File: config.mk
export PLATFORM = asap7
export DESIGN_NAME = byte_serializer
export DESIGN_NICKNAME = d
export VERILOG_FILES = /design/src/rtl/byte_serializer.sv
export SDC_FILE = /design/constraint.sdc
export NUM_CORES = 1
export LEC_CHECK = 0
export ABC_AREA = 1
export BUFFER_PORTS_ARGS = -buffer_cell BUFx3_ASAP7_75t_R
export CORE_AREA = 2 2 9.5 9.7
export CORNER = BC
export CTS_CLUSTER_DIAMETER = 30
export CTS_CLUSTER_SIZE = 30
export DETAILED_ROUTE_END_ITERATION = 7
export DIE_AREA = 0 0 11.5 11.7
export SETUP_SLACK_MARGIN = 5.0
export SYNTH_ARGS = -nofsm -noshare
export SYNTH_HDL_FRONTEND = slang
export SYNTH_SLANG_ARGS = --single-unit
export TNS_END_PERCENT = 1
File: constraint.sdc
# times in ps, capacitances in fF
create_clock -name clock_1M -period 250 [get_ports clock_1M]
set_clock_uncertainty 10 [all_clocks]
set_input_delay 75 -clock clock_1M [delete_from_list [all_inputs] [get_ports clock_1M]]
set_output_delay 75 -clock clock_1M [all_outputs]
set_load 2 [all_outputs]
File: src/rtl/byte_serializer.sv
// byte_serializer: parallel-to-serial transmit stage.
// Accepts bytes over valid/ready and shifts each out MSB-first on
// ser_data_out with ser_write_out held high for the whole byte, followed
// by an idle gap. Bit timing comes from an internal clock_1M divider.
//
// Optional feature: define SERIALIZER_SKID_EN to add a one-entry holding
// register so a byte can be accepted while the previous one is still
// being shifted or the gap is running. Without the macro, ready_out is
// only high in IDLE.
//
// Parameters:
//   CLK_DIV    clock_1M cycles per serial bit (2..255)
//   GAP_CYCLES idle cycles with the strobe low between bytes (1..255)

module byte_serializer #(
    parameter int CLK_DIV    = 10,
    parameter int GAP_CYCLES = 10
) (
    input  logic       clock_1M,
    input  logic       reset,
    input  logic [7:0] byte_in,
    input  logic       valid_in,
    output logic       ready_out,
    input  logic       hold_in,
    output logic       ser_data_out,
    output logic       ser_write_out,
    output logic       busy_out
);

    typedef enum logic [1:0] {
        IDLE  = 2'd0,
        SHIFT = 2'd1,
        GAP   = 2'd2
    } state_t;

    // Terminal counts for the shared divider/gap counter.
    localparam logic [7:0] DIV_LAST = 8'(CLK_DIV - 1);
    localparam logic [7:0] GAP_LAST = 8'(GAP_CYCLES - 1);

    state_t     state;
    state_t     state_nxt;

    logic [7:0] shreg;
    logic [2:0] bit_cnt;
    logic [7:0] div_cnt;

    logic       xfer;
    logic       launch;
    logic [7:0] launch_byte;

    logic       div_tc;
    logic       gap_tc;
    logic       last_bit;

    logic       ser_data_nxt;
    logic       ser_write_nxt;

    assign div_tc   = (div_cnt == DIV_LAST);
    assign gap_tc   = (div_cnt == GAP_LAST);
    assign last_bit = (bit_cnt == 3'd7);

`ifdef SERIALIZER_SKID_EN
    logic       hold_full;
    logic [7:0] hold_data;
    logic       store;

    // Acceptance depends only on holding-register occupancy; the stored
    // byte always goes out before a freshly offered one.
    assign ready_out   = !reset && !hold_full;
    assign xfer        = valid_in && ready_out;
    assign launch      = (state == IDLE) && !hold_in && (hold_full || xfer);
    assign launch_byte = hold_full ? hold_data : byte_in;
    // A transferred byte bypasses the holding register only when it is
    // launched straight from IDLE with nothing stored ahead of it.
    assign store       = xfer && !(launch && !hold_full);

    // Holding register occupancy flag.
    always_ff @(posedge clock_1M or posedge reset) begin
        if (reset) begin
            hold_full <= 1'b0;
        end else if (store) begin
            hold_full <= 1'b1;
        end else if (launch && hold_full) begin
            hold_full <= 1'b0;
        end
    end

    // Holding register payload; only meaningful while hold_full is set.
    always_ff @(posedge clock_1M) begin
        if (store) begin
            hold_data <= byte_in;
        end
    end
`else
    // No buffering: a byte can only be taken when a launch is possible.
    assign ready_out   = !reset && (state == IDLE) && !hold_in;
    assign xfer        = valid_in && ready_out;
    assign launch      = xfer;
    assign launch_byte = byte_in;
`endif

    assign busy_out = (state != IDLE);

    // State register.
    always_ff @(posedge clock_1M or posedge reset) begin
        if (reset) begin
            state <= IDLE;
        end else begin
            state <= state_nxt;
        end
    end

    // Next-state logic: a byte always runs to completion once in SHIFT.
    always_comb begin
        state_nxt = state;
        case (state)
            IDLE: begin
                if (launch) begin
                    state_nxt = SHIFT;
                end
            end
            SHIFT: begin
                if (div_tc && last_bit) begin
                    state_nxt = GAP;
                end
            end
            GAP: begin
                if (gap_tc) begin
                    state_nxt = IDLE;
                end
            end
            default: begin
                state_nxt = IDLE;
            end
        endcase
    end

    // Output decode; the values are registered one edge later.
    always_comb begin
        ser_write_nxt = 1'b0;
        ser_data_nxt  = 1'b0;
        if (state == SHIFT) begin
            ser_write_nxt = 1'b1;
            ser_data_nxt  = shreg[7];
        end
    end

    // Registered serial outputs, cleared asynchronously by reset.
    always_ff @(posedge clock_1M or posedge reset) begin
        if (reset) begin
            ser_write_out <= 1'b0;
            ser_data_out  <= 1'b0;
        end else begin
            ser_write_out <= ser_write_nxt;
            ser_data_out  <= ser_data_nxt;
        end
    end

    // Divider and bit counter; the divider doubles as the gap timer.
    always_ff @(posedge clock_1M or posedge reset) begin
        if (reset) begin
            div_cnt <= 8'd0;
            bit_cnt <= 3'd0;
        end else begin
            case (state)
                SHIFT: begin
                    if (div_tc) begin
                        div_cnt <= 8'd0;
                        bit_cnt <= bit_cnt + 3'd1;
                    end else begin
                        div_cnt <= div_cnt + 8'd1;
                    end
                end
                GAP: begin
                    if (gap_tc) begin
                        div_cnt <= 8'd0;
                    end else begin
                        div_cnt <= div_cnt + 8'd1;
                    end
                end
                default: begin
                    div_cnt <= 8'd0;
                    bit_cnt <= 3'd0;
                end
            endcase
        end
    end

    // Shift register: load on launch, shift left at each bit boundary.
    always_ff @(posedge clock_1M) begin
        if (launch) begin
            shreg <= launch_byte;
        end else if ((state == SHIFT) && div_tc) begin
            shreg <= {shreg[6:0], 1'b0};
        end
    end

endmodule

==> flow_summary_export.csv, run 1 <==
group,metric,value,unit
floorplanning,die_w,11.5,µm
setup_path,slowest_stage,"DFFASRHQNx1",
floorplanning,start_util,40.2,%
detailed_routing,detail_route.first_pass.iterations,2,
setup_path,crit_arrival,151,ps
setup_path,max_stage_delay,69,ps
timing,finalSetupTns,0,ps
finish,multi_input_area,12.5,µm²
floorplanning,io_pins,16,
synth,synth_top_area_share,26.2,%
detailed_routing,wl_per_cell,1.47,µm
global_route,gr-usage-all-layers,3.50,%
detailed_routing,vias_per_cell,5.60,
finish,area_growth,17.4,%
global_route,grt_pass1_wl,626,µm
pwr,switching_share,29.9,%
synth,ys_types,26,
synth,yosysTopAreaCell,"DFFASRHQNx1",
timing,min_period,236,ps
finish,nFillCells,289,
finish,nets,206,
setup_path,crit_family,"flip-flops",
global_route,grt_pass1_vias,1417,
setup_path,crit_fanout,5,
timing,tightest_slew,97.4,ps
setup_path,cp-end-kind,"output pin",
synth,synth_seq_cells,23,
timing,period_share,94.5,%
finish,final_area,25.5,µm²
place,dpl.hpwl,294,µm
worst_hold_path,hold_path.class,"register to register",
synth,mappedNetlistArea,21.7,µm²
pwr,power_switching,58.0,µW
synth,avgSynthCellArea,0.136,µm²
detailed_routing,drc,0,
place,io_buffers,15,
finish,layout_commonest_cell,"NAND2x1",
pwr,combPwrFrac,9.2,%
run_status,status,"finished, final reports clean",
pwr,clock_power_share,33.4,%
cts,clk_pin_slew_worst_paths,30,ps
floorplanning,std_cell_rows,27,
pwr,leakagePower,15.1,nW
finish,regArea,8.02,µm²
timing,relSlewSlack,69.6,%
cts,numClockSinks,23,
setup_path,cp-start-kind,"register",
cts,cts_resized,0,
synth,synthTopCellsByArea,"DFFASRHQNx1 26%, DFFHQNx1 11%, NAND2x1 10%, NOR2x1 9.3%, AOI21x1 6.5%",
place,routabilityCongestion,0.519,
pwr,peakVddDrop,1.98,mV
timing,hold_viol,0,
cts,clkLatencyLatePin,37,ps
global_route,grt_remaining_overflow,0,
setup_path,cp.required,165,ps
finish,mostFrequentLayoutCells,"26 x NAND2x1, 23 x NOR2x1, 17 x INVx1, 17 x BUFx3",
cts,cts_setup_buffers,0,
cts,cts_tree,"built",
detailed_routing,drt_iter0_drc,40,
pwr,seqPwrFrac,57.4,%
finish,drive_gt1_share,26.9,%
synth,syn_inst,160,
cts,h-tree-depth,1,
synth,yosys_warnings,1,
global_route,grt_start_max_net_pins,16,
detailed_routing,totalWireLength,362,µm
cts,numCtsBuffers,3,
floorplanning,die_y,11.7,µm
floorplanning,coreArea,53.9,µm²
pwr,power_density,7620,nW/µm²
setup_path,path_class,"register to output pin",
place,place_area,25.1,µm²
cts,cts.path.max_buffers,2,
timing,finalSetupViolations,0,
timing,rsz0062_at_grt,"no",
synth,yosysSeqAreaShare,37.0,%
detailed_routing,ant_nets,0,
job,cap_violations,0,
detailed_routing,route.vias.total,1384,
cts,cts_root_buffer,"BUFx2",
timing,fmax,4.23,GHz
finish,antenna_cells,0,
floorplanning,die_area,135,µm²
setup_path,crit_buf_inv,1,
cts,hold_buffers,0,
setup_path,path_cells,"NAND2x2, NOR2x2, BUFx3",
timing,timing.final.max_slew_violations,0,
pwr,p_int,136,µW
logic make-up (layout without fill, tap and decap cells):
kind of cell | Yosys count | count (layout) | synth area share (%)
AOI/OAI and AO/OA | 31 | 31 | 15.7
and+or+nand+nor | 81 | 81 | 40.4
buffers and inverters | 22 | 41 | 5.18
xor gates and xnor gates | 2 | 2 | 1.48
other | 1 | 15 | 0.202
DFF | 23 | 23 | 37.0
state kept, by name, summed over array words and instances, names as in the netlist:
register / flops
shreg: 8
div_cnt: 8
state: 2
ser_data_out: 1
ser_write_out: 1
bit_cnt: 3
layer usage:
metal / wire length, µm / up-vias / part of all wire, % / GRT usage [%]
M7: 0 / - / 0 / 0
M6: 0 / 0 / 0 / 0
M3: 179 / 40 / 49 / 7.18
M2: 147 / 773 / 41 / 7.38
M4: 13 / 17 / 3.6 / 0.817
M1: - / 554 / - / -
M5: 21 / 0 / 5.8 / 1.62
cell usage after synthesis (all sizes together):
cell type and count:
AND2 4, XOR2 2, AOI21 12, OR2 2, NOR3 1, INV 20
BUF 2, AND4 3, NAND3 6, OAI21 10, AO21 5, NOR2 28
DFFHQN 8, NAND2 32, TIEHI 1, AND3 5, DFFASRHQN 15, OA21 4
per-stage QoR:
step	hold slack [ps]	util [%]	total power, mW	setup WS (ps)	std cells
4_1_cts	26.1	47.0	0.196	6.86	246
3_3_place_gp	26.0	46.5	0.133	26.8	242
2_1_floorplan	25.3	-	0.125	46.7	174
6_report	25.9	47.2	0.194	13.6	247
3_5_place_dp	26.3	46.5	0.133	26.6	242
5_1_grt	26.9	47.2	0.201	6.78	247
power by group through the flow:
stage	sequential, mW	combinational (mW)	clock (mW)
floorplan	0.115	0.0104	0
global placement	0.115	0.0177	0
detailed placement	0.115	0.0179	0
CTS	0.112	0.0179	0.0661
global route	0.112	0.0189	0.0703
finish	0.111	0.0178	0.0648
worst reg2reg max path, delay by kind of cell, from the launching register on:
family                 cells  stage delay, ps
AOI/OAI and AO/OA          2              40
buffers and inverters      2              33
DFF                        1              57
and+or+nand+nor            3              45
area by class of cell:
cell class,count,share of cell area (%)
Inverter,20,3.67
Tap cell,54,6.19
Multi-Input combinational cell,114,49.1
Timing Repair Buffer,17,5.84
Tie cell,15,2.58
Clock buffer,3,0.859
Sequential cell,23,31.5
Clock inverter,1,0.286
path summary, 6_finish.rpt:
path | start | endpoint | slack [ps] | cells after the start
worst max-delay path | state[0]$_DFFE_PP0P_ | ready_out | 14 | 3
worst min-delay path | shreg[7]$_DFFE_PP_ | ser_data_out$_DFF_PP0_ | 26 | 1
worst max register to register | state[1]$_DFFE_PP0P_ | bit_cnt[1]$_DFFE_PP0P_ | 55 | 7
worst min register to register | shreg[7]$_DFFE_PP_ | ser_data_out$_DFF_PP0_ | 26 | 1
max in group asynchronous | reset | div_cnt[5]$_DFF_PP0_ | 164 | 2
min in group asynchronous | reset | bit_cnt[2]$_DFFE_PP0P_ | 47 | 2
No activity file was read; power rests on OpenSTA's default activity.
==> run 2, diff against run 1 <==
--- a/config.mk
+++ b/config.mk
@@ -8,10 +8,13 @@
 export ABC_AREA = 1
 export BUFFER_PORTS_ARGS = -buffer_cell BUFx3_ASAP7_75t_R
-export CORE_AREA = 2 2 9.5 9.7
+export CELL_PAD_IN_SITES_DETAIL_PLACEMENT = 1
+export CELL_PAD_IN_SITES_GLOBAL_PLACEMENT = 2
+export CORE_AREA = 2 2 9.6 9.8
 export CORNER = BC
 export CTS_CLUSTER_DIAMETER = 30
 export CTS_CLUSTER_SIZE = 30
 export DETAILED_ROUTE_END_ITERATION = 7
-export DIE_AREA = 0 0 11.5 11.7
+export DIE_AREA = 0 0 11.6 11.8
+export PLACE_DENSITY_LB_ADDON = 0.1
 export SETUP_SLACK_MARGIN = 5.0
 export SYNTH_ARGS = -nofsm -noshare
==> constraint.sdc (replaced) <==
# times in ps, capacitances in fF
create_clock -name clock_1M -period 250 [get_ports clock_1M]
set_clock_uncertainty 10 [all_clocks]
set_input_delay 25 -clock clock_1M [delete_from_list [all_inputs] [get_ports clock_1M]]
set_output_delay 25 -clock clock_1M [all_outputs]
set_load 2 [all_outputs]
==> run 2 against run 1 <==
Against the previous run:
- worst hold slack got worse by 25 ps
- non-clock buffer count increased by 6
- register-to-register slack about the same
- cell count increased by 3.2%
- via count increased by 0.22%
- clock power decreased by 4.3%
- worst setup slack improved by 28 ps
- global-route usage increased by 0.25 points
- core utilization decreased by 1.6 points
- sequential share of layout area decreased by 0.53 points
- sequential power about the same
- final area increased by 1.7%
- largest power group unchanged
==> flow_summary_export.csv, run 2 (synthesis results as in run 1) <==
group,metric,value,unit
worst_hold_path,holdPathStages,5,
setup_path,cp.required,215,ps
setup_path,ff2ff_path_depth,6,
setup_path,slowest_stage,"DFFASRHQNx1",
pwr,total_power,194,µW
finish,antenna_cells,0,
cts,cts_tree,"built",
setup_path,cp-end-kind,"output pin",
place,dp_cells,243,
setup_path,crit_fanout,9,
setup_path,r2r_setup_slack,54,ps
finish,drive_gt1_share,28.6,%
worst_hold_path,holdPathEnd,"shreg[5]$_DFFE_PP_",
pwr,p_int,137,µW
detailed_routing,ant_nets,0,
timing,min_period,208,ps
detailed_routing,wl_per_cell,1.55,µm
finish,regArea,8.02,µm²
detailed_routing,detail_route.first_pass.iterations,2,
timing,period_share,83.4,%
pwr,power_density,7500,nW/µm²
timing,relSlewSlack,70.0,%
floorplanning,die_w,11.6,µm
detailed_routing,vias_per_cell,5.44,
setup_path,r2r_end,"bit_cnt[0]$_DFFE_PP0P_",
place,io_buffers,15,
finish,mostFrequentLayoutCells,"26 x NAND2x1, 23 x NOR2x1, 18 x INVx1",
pwr,power_switching,57.4,µW
setup_path,cp-start-kind,"register",
global_route,gr-usage-all-layers,3.75,%
setup_path,path_cells,"NAND2x2, NOR2x2, BUFx3",
timing,finalSetupViolations,0,
place,routabilityCongestion,0.563,
global_route,grt_remaining_overflow,0,
floorplanning,die_area,137,µm²
job,cap_violations,0,
timing,fmax,4.80,GHz
setup_path,path_class,"register to output pin",
worst_hold_path,hold_path.class,"input pin to register",
setup_path,crit_arrival,173,ps
pwr,peakVddDrop,1.89,mV
finish,fin_cells,255,
pwr,seqPwrFrac,57.4,%
floorplanning,start_util,38.2,%
timing,hold_viol,0,
floorplanning,std_cell_rows,28,
finish,nets,212,
setup_path,max_stage_delay,70,ps
finish,post-route-util,45.6,%
pwr,clock_power_share,31.9,%
detailed_routing,drc,0,
cts,numCtsBuffers,3,
finish,reg_top3,"div_cnt x8, shreg x8, bit_cnt x3",
detailed_routing,route.vias.total,1387,
timing,finalSetupTns,0,ps
worst_hold_path,hold_path_startpoint,"byte_in[5]",
global_route,grt_pass1_wl,679,µm
run_status,status,"finished, final reports clean",
floorplanning,die_y,11.8,µm
finish,layout_commonest_cell,"NAND2x1",
pwr,leakagePower,15.2,nW
timing,timing.final.max_slew_violations,0,
cts,cts_root_buffer,"BUFx2",
setup_path,crit_buf_inv,1,
timing,rsz0062_at_grt,"no",
detailed_routing,totalWireLength,396,µm
global_route,grt_start_max_net_pins,16,
place,dpl.hpwl,320,µm
cts,numClockSinks,23,
global_route,grt_pass1_vias,1484,
cts,h-tree-depth,1,
floorplanning,io_pins,16,
cts,clkLatencyLatePin,37,ps
setup_path,reg2reg_from,"state[1]$_DFFE_PP0P_",
pwr,combPwrFrac,10.6,%
setup_path,critical_path_depth,3,
detailed_routing,drt_iter0_drc,24,
timing,tightest_slew,96.1,ps
floorplanning,coreArea,56.7,µm²
finish,nFillCells,380,
finish,area_growth,19.4,%
setup_path,crit_family,"flip-flops",
finish,multi_input_area,12.5,µm²
cts,clk_pin_slew_worst_paths,30,ps
cts,cts.path.max_buffers,2,
pwr,switching_share,29.6,%
timing,hold_ws,1.06,ps
run 2: changes by cell type in the layout (fill, tap and decap cells not counted), sizes merged:
cell,delta
BUF,+6
run 2: repair_timing:
action,in CTS,in global routing
setup buffers,0,0
gates resized for setup,0,0
endpoints found under the setup margin,0,0
endpoints found under the hold margin,22,0
hold buffers,8,0
run 2: tightest hold or removal path: stages:
cell and delay [ps]:
BUFx3 10, NOR2x1 7, NOR2x1 7, NAND2x1 7, NAND2x1 5
run 2: worst max-delay path by stage:
stage                                     from                endpoint  slack [ps]
after floorplan           state[1]$_DFFE_PP0P_  bit_cnt[0]$_DFFE_PP0P_          70
after global placement    state[1]$_DFFE_PP0P_  bit_cnt[0]$_DFFE_PP0P_          62
after detailed placement  state[1]$_DFFE_PP0P_  bit_cnt[0]$_DFFE_PP0P_          59
after CTS                 state[1]$_DFFE_PP0P_               ready_out          39
after global routing      state[1]$_DFFE_PP0P_               ready_out          34
final                     state[1]$_DFFE_PP0P_               ready_out          42
run 2: layout make-up:
| cell class | count | area share, % |
|---|---|---|
| Tie cell | 15 | 2.53 |
| Inverter | 20 | 3.60 |
| Tap cell | 56 | 6.31 |
| Clock inverter | 1 | 0.169 |
| Timing Repair Buffer | 23 | 7.32 |
| Clock buffer | 3 | 0.845 |
| Multi-Input combinational cell | 114 | 48.3 |
| Sequential cell | 23 | 31.0 |
run 2: power by group through the flow:
stage                     clock network (mW)  logic (mW)  registers [mW]
after global routing                  0.0671      0.0218           0.112
after floorplan                            0      0.0104           0.115
after CTS                             0.0635      0.0208           0.112
final                                 0.0620      0.0206           0.112
after global placement                     0      0.0178           0.115
after detailed placement                   0      0.0180           0.115
run 2: metal layers:
metal | vias up | GRT usage [%] | wire length (µm)
M1 | 565 | - | -
M2 | 769 | 8.25 | 168
M3 | 39 | 7.47 | 188
M4 | 14 | 0.982 | 15
M5 | 0 | 1.54 | 24
M6 | 0 | 0 | 0
M7 | - | 0 | 0
run 2: metrics by stage:
step,area (µm²),setup WS (ps)
floorplan,22.3,69.8
finish,25.9,41.5
global route,25.9,34.3
CTS,25.9,39.3
global placement,25.0,61.9
detailed placement,25.0,58.8
==> run 3, diff against run 2 <==
- ABC_AREA: 1 -> 0
- CORE_AREA: 2 2 9.6 9.8 -> 2 2 9.3 9.5
- DIE_AREA: 0 0 11.6 11.8 -> 0 0 11.3 11.5
- clock period: 250 -> 170 ps (I/O delays scaled with it)
==> run 3 against run 2 <==
Against the previous run:
- the flow now finishes with violations (setup timing)
- clock power increased by 50%
- core utilization increased by 3.4 points
- first-iteration DRC count rose by 8.3%
- critical endpoint is now div_cnt[7]$_DFF_PP0_
==> flow_summary_export.csv, run 3 <==
group,metric,value,unit
synth,ys_types,33,
pwr,power_switching,73.7,µW
synth,async_flop_share,65.2,%
synth,yosys_warnings,1,
cts,clkLatencyLatePin,36,ps
detailed_routing,ant_nets,0,
worst_hold_path,hold_path.class,"input pin to asynchronous set/reset pin",
synth,mappedNetlistArea,18.6,µm²
cts,cts.path.max_buffers,2,
setup_path,startpoint,"div_cnt[2]$_DFF_PP0_",
timing,rsz0062_at_grt,"yes",
timing,timing.final.max_slew_violations,0,
setup_path,r2r_setup_slack,-5,ps
global_route,grt_start_max_net_pins,16,
cts,numCtsBuffers,3,
cts,h-tree-depth,1,
pwr,total_power,278,µW
pwr,clock_power_share,33.5,%
finish,mostFrequentLayoutCells,"35 x BUFx3, 23 x BUFx2, 17 x INVx1",
setup_path,cp.required,184,ps
timing,period_share,103,%
global_route,grt_remaining_overflow,0,
setup_path,crit_fanout,4,
setup_path,crit_buf_inv,0,
finish,nets,210,
finish,area_growth,39.4,%
setup_path,cp-end-kind,"register",
place,io_buffers,15,
detailed_routing,wl_per_cell,1.56,µm
floorplanning,coreArea,52.8,µm²
finish,layout_commonest_cell,"BUFx3",
place,place_ws,-3.06,ps
finish,post-route-util,49.0,%
pwr,peakVddDrop,2.83,mV
detailed_routing,drc,0,
synth,synth_seq_cells,23,
global_route,gr-usage-all-layers,3.82,%
setup_path,path_class,"register to register",
timing,finalSetupTns,-15.2,ps
pwr,seqPwrFrac,56.9,%
finish,reg_top3,"div_cnt x8, shreg x8, bit_cnt x3",
synth,synthTopCellsByCount,"17 x INVx1, 15 x DFFASRHQNx1, 11 x AND2x2, 8 x DFFHQNx1",
timing,min_period,175,ps
setup_path,slowest_stage,"DFFASRHQNx1",
finish,antenna_cells,0,
timing,tightest_slew,94.5,ps
setup_path,crit_arrival,190,ps
setup_path,max_stage_delay,53,ps
run_status,violations,"setup timing",
setup_path,reg2reg_from,"div_cnt[2]$_DFF_PP0_",
setup_path,ff2ff_path_depth,4,
detailed_routing,totalWireLength,391,µm
synth,synthTopCellsByArea,"DFFASRHQNx1 31%, DFFHQNx1 13%, AOI221x1 7.7%, AND2x2 5.2%, INVx1 4.0%",
cts,cts_root_buffer,"BUFx2",
cts,cts_tree,"built",
synth,synth_flop_cell,"DFFASRHQNx1",
floorplanning,die_w,11.3,µm
place,dp_cells,223,
global_route,grt_pass1_wl,646,µm
detailed_routing,vias_per_cell,5.39,
floorplanning,die_y,11.5,µm
pwr,leakagePower,18.1,nW
timing,setup_ws,-5.05,ps
pwr,switching_share,26.5,%
pwr,p_int,204,µW
timing,relSlewSlack,70.5,%
setup_path,crit_family,"simple AND/OR/NAND/NOR gates",
finish,drive_gt1_share,50.3,%
synth,synth_top_area_share,30.6,%
setup_path,r2r_end,"div_cnt[7]$_DFF_PP0_",
timing,hold_viol,0,
detailed_routing,detail_route.first_pass.iterations,2,
cts,numClockSinks,23,
global_route,grt_pass1_vias,1401,
synth,syn_inst,123,
setup_path,path_cells,"OR5x1, OR3x1, XOR2x2, AND2x2",
floorplanning,io_pins,16,
synth,yosysSeqAreaShare,43.2,%
pwr,combPwrFrac,9.6,%
detailed_routing,route.vias.total,1354,
place,place_area,23.6,µm²
floorplanning,start_util,35.2,%
pwr,power_density,10700,nW/µm²
timing,finalSetupViolations,5,
detailed_routing,drt_iter0_drc,26,
synth,avgSynthCellArea,0.151,µm²
run_status,status,"finished, violations left",
finish,final_area,25.9,µm²
place,dpl.hpwl,298,µm
floorplanning,die_area,130,µm²
job,cap_violations,0,
floorplanning,std_cell_rows,27,
cts,clk_pin_slew_worst_paths,27,ps
place,routabilityCongestion,0.563,
setup_path,cp-start-kind,"register",
timing,hold_ws,0.804,ps
timing,fmax,5.71,GHz
synth,yosysMostFrequentCell,"INVx1",
finish,fin_cells,251,
synth,yosysTopAreaCell,"DFFASRHQNx1",
[run 3: cell count changes in the layout (fill, tap and decap cells not counted), sizes merged, moves of 7 or more]
cell and delta:
AOI21 -11, AOI221 +7, NAND2 -25, NOR2 -24
AND2 +7, AND4 +9, BUF +40, OAI21 -9
[run 3: repair_timing]
action	CTS	global route
endpoints found under the setup margin	16	18
pin swaps	5	7
resized for setup	3	2
hold buffers	19	0
hold endpoints to repair	23	0
setup buffers	4	1
[run 3: power groups by stage]
stage          Clock [mW]  Combinational (mW)  Sequential (mW)
3_3_place_gp            0              0.0166            0.164
2_1_floorplan           0             0.00758            0.164
4_1_cts            0.0965              0.0263            0.158
5_1_grt             0.102              0.0282            0.158
3_5_place_dp            0              0.0167            0.164
6_report           0.0931              0.0266            0.158
[run 3: worst reg2reg max path, delay by kind of cell, from the launching register on]
| family | cells | stage delay, ps |
|---|---|---|
| and+or+nand+nor | 3 | 77 |
| xor gates and xnor gates | 1 | 25 |
| DFF | 1 | 53 |
[run 3: cells by family after synthesis]
kind of cell    Yosys count  share of synthesized area (%)
buf+inv                  26                           9.27
xor+xnor                  3                           2.59
compound gates           18                           16.2
simple gates             52                           28.5
flops                    23                           43.2
other cells               1                          0.236
[run 3: per-layer routing]
layer	part of all wire, %	up-vias	routed length [µm]	global-route usage (%)
M1	-	556	-	-
M4	6.9	11	27	1.82
M5	3.1	2	12	1.28
M3	52	33	203	8.09
M2	38	752	147	7.35
M6	0	0	0	0
M7	0	-	0	0
[run 3: final cells by class]
type | count | area [µm²]
well taps | 54 | 1.57
flip-flops and latches | 23 | 8.02
repair buffers | 62 | 5.61
fillers | 365 | 26.9
tie cells | 15 | 0.656
multi-input cells | 73 | 8.79
clock buffers | 4 | 0.292
inverters | 20 | 0.919
[run 3: how the worst max path moves through the flow]
stage                            to  slack (ps)  cells after the start
3_3_place_gp   state[1]$_DFFE_PP0P_          -3                      5
4_1_cts        div_cnt[7]$_DFF_PP0_          -6                      4
2_1_floorplan  div_cnt[7]$_DFF_PP0_         -13                      4
6_report       div_cnt[7]$_DFF_PP0_          -5                      4
3_5_place_dp     shreg[7]$_DFFE_PP_          -3                      5
5_1_grt        div_cnt[6]$_DFF_PP0_          -7                      5
